--- src/rtl/cache_ctrl.sv ---
// Read-only, set-associative cache controller: tag lookup against an external line store,
// single-outstanding word refill from backing memory, round-robin replacement and invalidate-all flush.
module cache_ctrl #(
    parameter int WAY_COUNT      = 2,
    parameter int SET_COUNT      = 64,
    parameter int WAY_WORD_COUNT = 4,
    localparam int WI  = $clog2(WAY_WORD_COUNT),
    localparam int SI  = $clog2(SET_COUNT),
    localparam int TI  = 30 - WI - SI,
    localparam int WYI = $clog2(WAY_COUNT),
    localparam int LW  = 32 * WAY_WORD_COUNT
) (
    input  logic                    clk,
    input  logic                    reset,
    input  logic                    cpu_req_i,
    input  logic [31:0]             cpu_addr_i,
    output logic                    cpu_gnt_o,
    output logic                    cpu_rvalid_o,
    output logic [31:0]             cpu_rdata_o,
    input  logic                    flush_i,
    output logic                    flush_busy_o,
    output logic                    mem_req_o,
    output logic [31:0]             mem_addr_o,
    input  logic                    mem_gnt_i,
    input  logic                    mem_rvalid_i,
    input  logic [31:0]             mem_rdata_i,
    output logic [SI-1:0]           cm_set_o,
    output logic [WYI-1:0]          cm_way_o,
    output logic                    cm_enable_o,
    output logic                    cm_we_o,
    output logic                    cm_val_we_o,
    output logic                    cm_valid_o,
    output logic [TI-1:0]           cm_tag_o,
    output logic [LW-1:0]           cm_line_o,
    output logic [4*WAY_WORD_COUNT-1:0] cm_be_o,
    input  logic [WAY_COUNT-1:0]    cm_valid_i,
    input  logic [TI*WAY_COUNT-1:0] cm_tag_i,
    input  logic [LW-1:0]           cm_line_i
);

    typedef enum logic [2:0] {
        S_IDLE,
        S_LOOKUP,
        S_DATA,
        S_REFILL,
        S_WRITE,
        S_RESP,
        S_FLUSH
    } state_t;

    state_t           r_state;
    state_t           w_state_next;
    logic [31:2]      r_addr;
    logic             r_pending_flush;
    logic [WI-1:0]    r_word;
    logic             r_wait;
    logic [LW-1:0]    r_buf;
    logic [WYI-1:0]   r_hit_way;
    logic [WYI-1:0]   r_victim;
    logic [WYI-1:0]   r_rr;
    logic [SI+WYI-1:0] r_flush_idx;

    logic             w_hit;
    logic [WYI-1:0]   w_hit_way;
    logic             w_free;
    logic [WYI-1:0]   w_free_way;
    logic [WYI-1:0]   w_victim;
    logic [SI-1:0]    w_req_set;
    logic [SI-1:0]    w_set;
    logic [TI-1:0]    w_tag;
    logic [WI-1:0]    w_word_sel;
    logic             w_unused;

    assign w_req_set  = cpu_addr_i[2+WI +: SI];
    assign w_set      = r_addr[2+WI +: SI];
    assign w_tag      = r_addr[31 -: TI];
    assign w_word_sel = r_addr[2 +: WI];
    assign w_unused   = ^cpu_addr_i[1:0];

    // Loops run from the highest way down so the lowest matching way is the last one assigned.
    always_comb begin
        w_hit      = 1'b0;
        w_hit_way  = '0;
        w_free     = 1'b0;
        w_free_way = '0;
        for (int w = WAY_COUNT - 1; w >= 0; w--) begin
            if (cm_valid_i[w] && (cm_tag_i[w*TI +: TI] == w_tag)) begin
                w_hit     = 1'b1;
                w_hit_way = WYI'(w);
            end
            if (!cm_valid_i[w]) begin
                w_free     = 1'b1;
                w_free_way = WYI'(w);
            end
        end
    end

    assign w_victim = w_free ? w_free_way : r_rr;

    // NOTE: every output and the next state get a default before the case, so no path leaves
    // a signal unassigned and no latch is inferred.
    always_comb begin
        w_state_next = r_state;
        cpu_gnt_o    = 1'b0;
        cpu_rvalid_o = 1'b0;
        cpu_rdata_o  = '0;
        flush_busy_o = 1'b0;
        mem_req_o    = 1'b0;
        mem_addr_o   = '0;
        cm_set_o     = '0;
        cm_way_o     = '0;
        cm_enable_o  = 1'b0;
        cm_we_o      = 1'b0;
        cm_val_we_o  = 1'b0;
        cm_valid_o   = 1'b0;
        cm_tag_o     = '0;
        cm_line_o    = '0;
        cm_be_o      = '0;

        case (r_state)
            S_IDLE: begin
                if (r_pending_flush || flush_i) begin
                    w_state_next = S_FLUSH;
                end else if (cpu_req_i) begin
                    cpu_gnt_o    = 1'b1;
                    cm_enable_o  = 1'b1;
                    cm_set_o     = w_req_set;
                    w_state_next = S_LOOKUP;
                end
            end
            S_LOOKUP: begin
                cm_set_o = w_set;
                if (w_hit) begin
                    cm_enable_o  = 1'b1;
                    cm_way_o     = w_hit_way;
                    w_state_next = S_DATA;
                end else begin
                    w_state_next = S_REFILL;
                end
            end
            S_DATA: begin
                cm_set_o     = w_set;
                cm_way_o     = r_hit_way;
                cpu_rvalid_o = 1'b1;
                cpu_rdata_o  = cm_line_i[{w_word_sel, 5'd0} +: 32];
                w_state_next = S_IDLE;
            end
            S_REFILL: begin
                mem_req_o  = ~r_wait;
                mem_addr_o = {r_addr[31:2+WI], r_word, 2'b00};
                if (r_wait && mem_rvalid_i && (&r_word)) begin
                    w_state_next = S_WRITE;
                end
            end
            S_WRITE: begin
                cm_enable_o  = 1'b1;
                cm_we_o      = 1'b1;
                cm_set_o     = w_set;
                cm_way_o     = r_victim;
                cm_valid_o   = 1'b1;
                cm_tag_o     = w_tag;
                cm_line_o    = r_buf;
                cm_be_o      = '1;
                w_state_next = S_RESP;
            end
            S_RESP: begin
                cpu_rvalid_o = 1'b1;
                cpu_rdata_o  = r_buf[{w_word_sel, 5'd0} +: 32];
                w_state_next = S_IDLE;
            end
            S_FLUSH: begin
                flush_busy_o = 1'b1;
                cm_enable_o  = 1'b1;
                cm_val_we_o  = 1'b1;
                cm_set_o     = r_flush_idx[WYI +: SI];
                cm_way_o     = r_flush_idx[0 +: WYI];
                if (&r_flush_idx) begin
                    w_state_next = S_IDLE;
                end
            end
            default: w_state_next = S_IDLE;
        endcase
    end

    // NOTE: the refill buffer is reset along with the control state, so an abandoned refill
    // never leaves stale words that a later read could observe.
    always_ff @(posedge clk or posedge reset) begin
        if (reset) begin
            r_state         <= S_IDLE;
            r_addr          <= '0;
            r_pending_flush <= 1'b0;
            r_word          <= '0;
            r_wait          <= 1'b0;
            r_buf           <= '0;
            r_hit_way       <= '0;
            r_victim        <= '0;
            r_rr            <= '0;
            r_flush_idx     <= '0;
        end else begin
            r_state <= w_state_next;

            if ((r_state == S_FLUSH) && (w_state_next == S_IDLE)) begin
                r_pending_flush <= 1'b0;
            end else if (flush_i && (r_state != S_FLUSH)) begin
                r_pending_flush <= 1'b1;
            end

            case (r_state)
                S_IDLE: begin
                    if (cpu_gnt_o) begin
                        r_addr <= cpu_addr_i[31:2];
                    end
                end
                S_LOOKUP: begin
                    r_hit_way <= w_hit_way;
                    r_word    <= '0;
                    r_wait    <= 1'b0;
                    if (!w_hit) begin
                        r_victim <= w_victim;
                        // The pointer only moves when it actually chose the victim.
                        if (!w_free) begin
                            r_rr <= r_rr + 1'b1;
                        end
                    end
                end
                S_REFILL: begin
                    if (mem_req_o && mem_gnt_i) begin
                        r_wait <= 1'b1;
                    end else if (r_wait && mem_rvalid_i) begin
                        r_buf[{r_word, 5'd0} +: 32] <= mem_rdata_i;
                        r_wait <= 1'b0;
                        r_word <= r_word + 1'b1;
                    end
                end
                S_FLUSH: begin
                    r_flush_idx <= r_flush_idx + 1'b1;
                    if (&r_flush_idx) begin
                        r_rr <= '0;
                    end
                end
                default: ;
            endcase
        end
    end

endmodule

--- config.mk ---
export PLATFORM = asap7
export DESIGN_NAME = cache_ctrl
export DESIGN_NICKNAME = d
export VERILOG_FILES = /design/src/rtl/cache_ctrl.sv
export SDC_FILE = /design/constraint.sdc
export NUM_CORES = 1
export LEC_CHECK = 0
export BUFFER_PORTS_ARGS = -buffer_cell BUFx2_ASAP7_75t_R
export CELL_PAD_IN_SITES_DETAIL_PLACEMENT = 1
export CELL_PAD_IN_SITES_GLOBAL_PLACEMENT = 1
export CORE_ASPECT_RATIO = 1.4
export CORE_MARGIN = 1.5
export CORE_UTILIZATION = 30
export CORNER = TC
export DETAILED_ROUTE_END_ITERATION = 6
export PLACE_DENSITY = 0.77
export SYNTH_ARGS = -nofsm -noshare
export SYNTH_HDL_FRONTEND = slang
export SYNTH_SLANG_ARGS = --single-unit
--- constraint.sdc ---
# times in ps, capacitances in fF
create_clock -name clk -period 1050 [get_ports clk]
set_clock_uncertainty 15 [all_clocks]
set_input_delay 210 -clock clk [delete_from_list [all_inputs] [get_ports clk]]
set_output_delay 210 -clock clk [all_outputs]
set_load 1 [all_outputs]
### After elaboration in Yosys (flattened, before gate mapping)

Index checks and enable logic that the tools add are counted.

| word-level totals | value |
|---|---|
| register bits after elaboration | 175 |
| input port bits | 244 |
| output and inout port bits | 245 |
| logic and storage cells | 105 |

| cells by class | value |
|---|---|
| add/subtract/negate cells | 4 |
| equal/unequal tests | 15 |
| shift-type cells | 4 |
| mux-type cells | 45 |
| bitwise operators | 3 |
| reductions and logical operators | 24 |

Operators with widths:

| kind | number |
|---|---|
| indexed part select 128 x 8 -> 32 bit | 2 |
| bitwise mux 128 bit | 1 |
| two-way mux 128 bit | 1 |
| variable shift 32 x 9 -> 128 bit (first input constant) | 1 |
| indexed part select 32 x 9 -> 128 bit | 1 |
| one-hot mux 32 bit (2 select lines) | 1 |
| == test 22 bit | 2 |
| two-way mux 32 bit | 1 |
| two-way mux 1 bit | 24 |
| two-way mux 22 bit | 1 |
| one-hot mux 6 bit (3 select lines) | 1 |
| two-way mux 16 bit | 1 |
| one-hot mux 3 bit (5 select lines) | 1 |
| two-way mux 3 bit | 4 |
| two-way mux 6 bit | 2 |
| inequality test 2 bit (second input constant) | 5 |
| == test 3 bit (second input constant) | 3 |
| negator 7 -> 9 bit | 1 |
| AND reduction 2 bit | 4 |
| adder 7 x 1 -> 7 bit (second input constant) | 1 |
| logical AND 1 bit | 7 |
| AND reduction 7 bit | 1 |
| == test 3 x 2 -> 1 bit (second input constant) | 2 |
| logical NOT 3 bit | 2 |
| 16 further kinds | 25 |

### Logic depth before layout (Yosys ltp)

| depth | value |
|---|---|
| word-level depth | 9 |
| mapped depth | 9 |

### Worst setup path after synthesis

OpenSTA, ideal clock, no wires.

| timing | value |
|---|---|
| path kind | input -> output |
| start | input port cm_tag_i[6] |
| end | output port cm_enable_o |
| data arrival time | 409.6 ps |
| required time | 825.0 ps |
| path slack | 415.4 ps |
| stages | 6 |
| cell sequence | AO22x1 -> OR5x1 -> OR5x1 -> OA33x2 -> OAI21x1 -> AO21x1 |

| between the ends | value |
|---|---|
| word-level cells in the longest chain between the ends | 5 |

Ends and longest elaborated chain:

| what | line | text |
|---|---|---|
| start: declaration | 37 | `input logic [TI*WAY_COUNT-1:0] cm_tag_i,` |
| == test 22 bit | 87 | `if (cm_valid_i[w] && (cm_tag_i[w*TI +: TI] == w_tag)) begin` |
| logical AND 1 bit | 87 |  |
| two-way mux 1 bit | 87 |  |
| two-way mux 1 bit | 133 | `if (w_hit) begin` |
| one-hot mux 1 bit (3 select lines) | 120 | `case (r_state)` |
| end: declaration | 29 | `output logic cm_enable_o,` |

No other way between the ends.

### Worst setup path after layout

| timing | value |
|---|---|
| start | register r_addr[3] in the netlist's numbering |
| end | output port cpu_rdata_o[28] |

| between the ends | value |
|---|---|
| word-level cells in the longest chain between the ends | 2 |

Ends and longest elaborated chain:

| what | line | text |
|---|---|---|
| start: declaration | 53 | `logic [31:2] r_addr;` |
| start signal: assignment | 211 | `r_addr <= cpu_addr_i[31:2];` |
| indexed part select 128 x 8 -> 32 bit, on equally long branches | 168, 145 |  |
| one-hot mux 32 bit (2 select lines) * | 120 |  |
| end: declaration | 19 | `output logic [31:0] cpu_rdata_o,` |

Mark *: on every way between the ends. The rest lies on a longest branch, timed or not.

==> results.txt <==
Worst R2R Start - r_state[1]$_DFF_PP0_
Final Hold Violating Endpoints - 0
row cnt - 106
xor/xnor share of the synthesized area - 3.24%
WHS - 42.7 ps
global-route wire length before repair - 8980 µm
Cell Area, Placed - 219 µm²
largest net degree at the start of global routing - 151
VDD IR-drop max - 1570 µV
CTS Sinks - 175
Net Sw Power - 404 µW
max-cap violation count - 0
Comb power frac - 47.6%
clock share of power - 19.6%
Initial Util - 30.5%
Adder-Cell Fraction of Synth Area - 0%
setup bufs post-CTS - 0
H-tree depth - 4
post-synthesis simple-gate area fraction - 27.7%
critical path launch point type - register
Reg clk slew, reported paths - 14 ps
WL M2 - 2050 µm
sequential share of power - 32.8%
Async SR Flop Fraction - 100%
Die Area - 759 µm²
largest family of logic cells by synthesized area - simple AND/OR/NAND/NOR gates
RSZ-0062 raised after global routing - false
latest clock arrival within the worst-skew pair - 82 ps
Sw Ratio - 37.3%
Die Height - 32.0 µm
M4 wire len - 782 µm
register area share after synthesis - 36.8%
# hold bufs at CTS - 0
Pwr Total - 1.08 mW
WP data arrival - 568 ps
detailed placer's ending HPWL - 4650 µm
Rel. slew slack - 15.4%
All-Layer GR Usage - 9.45%
fraction of layout cells with a size suffix above 1 - 40.8%
#FFs+latches synth - 175
GP Congestion - 0.590
layout net count - 2272
dpl cells - 2219
Syn-to-layout area delta - 26.2%
Static Leak - 186 nW
Die Width - 23.7 µm
post-synth top area share - 36.8%
Period minus WS final - 793 ps
Yosys warnings - 1
PortBufs - 484
routed length per placed instance - 2.69 µm
Sequential Area - 66.3 µm²
Syn Inst Count - 1481
Min-Delay Path Class - register to register
starting DRC count in detailed routing - 210
CTS tree - done
Multi-input gate area - 95.0 µm²
CP startpoint - r_addr[3]$_DFFE_PP0P_
max-slew violation count - 0
# resized after CTS - 0
WL final - 6050 µm
clk buf depth - 2
Mapped Area - 180 µm²
Ports - 489
largest area contributor in the netlist - DFFASRHQNx1
n_diodes - 0
grt total ovfl - 0
crit path capture type - output port
DR vias - 15.1k
Std-Cell Core Area - 592 µm²
TritonRoute pass-1 iters - 4
Final period util - 75.5%
dominant cells by area after synthesis - DFFASRHQNx1, NOR2x1, AO21x1, AND2x2, BUFx2
dominant synthesized flop cell - DFFASRHQNx1
post-route insts no fill - 2252
Vias/cell - 6.72
Post-DRT Antenna Nets - 0
FMAX - 1.26 GHz
CTS Buf Count - 17
fin area - 227 µm²
root buffer cell - BUFx8
Synth Area per Inst - 0.122 µm²
worst-margin pin slew - 271 ps
Final setup violation count - 0
outcome - completed
Synth cell types - 36
FILL cells - 3846
Power Density - 4760 nW/µm²
CP max FO - 97
final setup TNS - 0 ps
complex-gate fraction of the synthesized area - 21.8%
Worst Path Class, Setup - register to output port
Int Power - 678 µW
Remaining DRCs - 0
Worst Hold Launch - r_hit_way$_DFFE_PP0P_
vias in the first global route - 14.9k
Req. time, crit path - 825 ps
WL M3 - 2890 µm
-- power by group through the flow --
stage                     clock, mW  combinational (mW)  sequential [mW]
after global routing          0.222               0.548            0.360
after detailed placement          0               0.520            0.359
final                         0.212               0.515            0.355
after floorplan                   0               0.343            0.348
after CTS                     0.216               0.523            0.355
after global placement            0               0.516            0.357
-- synth_stat cells (7+ instances only) --
library cell and number:
BUFx4f 8, BUFx6f 7, OR2x2 49, DFFASRHQNx1 175, NOR2x1 273, OR4x1 8, NAND2x1 90, AND2x2 113
OA21x2 31, AO21x1 234, XNOR2x2 29, AO32x1 33, BUFx2 116, OA211x2 66, OR3x1 17, BUFx3 15
AND3x1 11, INVx1 161
-- registers in the layout, summed over array words and instances (netlist names) --
name	count
r_wait	1
r_victim	1
r_addr	30
r_rr	1
r_pending_flush	1
r_word	2
r_state	3
r_flush_idx	7
r_buf	128
r_hit_way	1
-- per-layer routing --
layer | GRT usage (%) | share of wire [%] | up-vias
M4 | 5.14 | 13 | 235
M1 | - | - | 5672
M7 | 0 | 0 | -
M2 | 18.5 | 34 | 8237
M5 | 3.44 | 5.6 | 0
M6 | 0 | 0 | 0
M3 | 19.2 | 48 | 997
-- cell families after synthesis --
logic type      after synthesis
compound gates              393
xor+xnor                     36
buf+inv                     308
flops                       175
other cells                   2
simple gates                567
-- path summary, 6_finish.rpt --
| path | end | slack, ps | cells past startpoint |
|---|---|---|---|
| max | cpu_rdata_o[28] | 257 | 8 |
| min | r_hit_way$_DFFE_PP0P_ | 43 | 1 |
| max reg2reg | r_buf[72]$_DFFE_PP0P_ | 479 | 7 |
| min reg2reg | r_hit_way$_DFFE_PP0P_ | 43 | 1 |
| max in group asynchronous | r_buf[127]$_DFFE_PP0P_ | 723 | 3 |
| min in group asynchronous | r_buf[4]$_DFFE_PP0P_ | 135 | 2 |
-- per-stage QoR --
step           util [%]  worst slack [ps]
2_1_floorplan         -               348
3_3_place_gp       37.1               364
3_5_place_dp       37.1               362
4_1_cts            38.3               287
5_1_grt            38.4               256
6_report           38.4               257
-- layout by cell type, fill, tap and decap left out, types with 2 or more instances in the layout --
cell type / instances
BUFx10: 2
TIELOx1: 2
INVx6: 2
OR4x1: 8
NAND2x1: 90
NOR2x1: 273
BUFx2: 484
INVx4: 4
BUFx16f: 17
BUFx3: 7
AO21x1: 234
INVx5: 2
OAI21x1: 6
AO222x2: 6
XNOR2x2: 29
BUFx8: 2
OR3x1: 17
TIEHIx1: 175
AO22x1: 6
XOR2x2: 2
OA211x2: 66
INVx3: 3
BUFx6f: 6
AND2x2: 113
AND3x1: 11
AO221x1: 2
DFFASRHQNx1: 175
OAI22x1: 4
OR2x2: 49
OR5x1: 3
INVx1: 159
OA21x2: 31
AOI21x1: 2
AO32x1: 33
XNOR2x1: 5
-- worst max-delay path: stages, from the launching register on --
cell,delay [ps]
DFFASRHQNx1,65
BUFx6f,35
BUFx10,55
BUFx24,57
AND2x2,60
AO21x1,23
OR2x2,24
AO32x1,33
BUFx2,23
-- layout make-up --
cell class / instances / share of cell area, %
Sequential cell: 175 / 29.2
Tie cell: 177 / 3.40
Clock buffer: 19 / 2.50
Timing Repair Buffer: 500 / 16.6
Inverter: 161 / 3.13
Clock inverter: 12 / 0.731
Tap cell: 212 / 2.72
Multi-Input combinational cell: 996 / 41.8
Power figures use the tool's default switching activity.
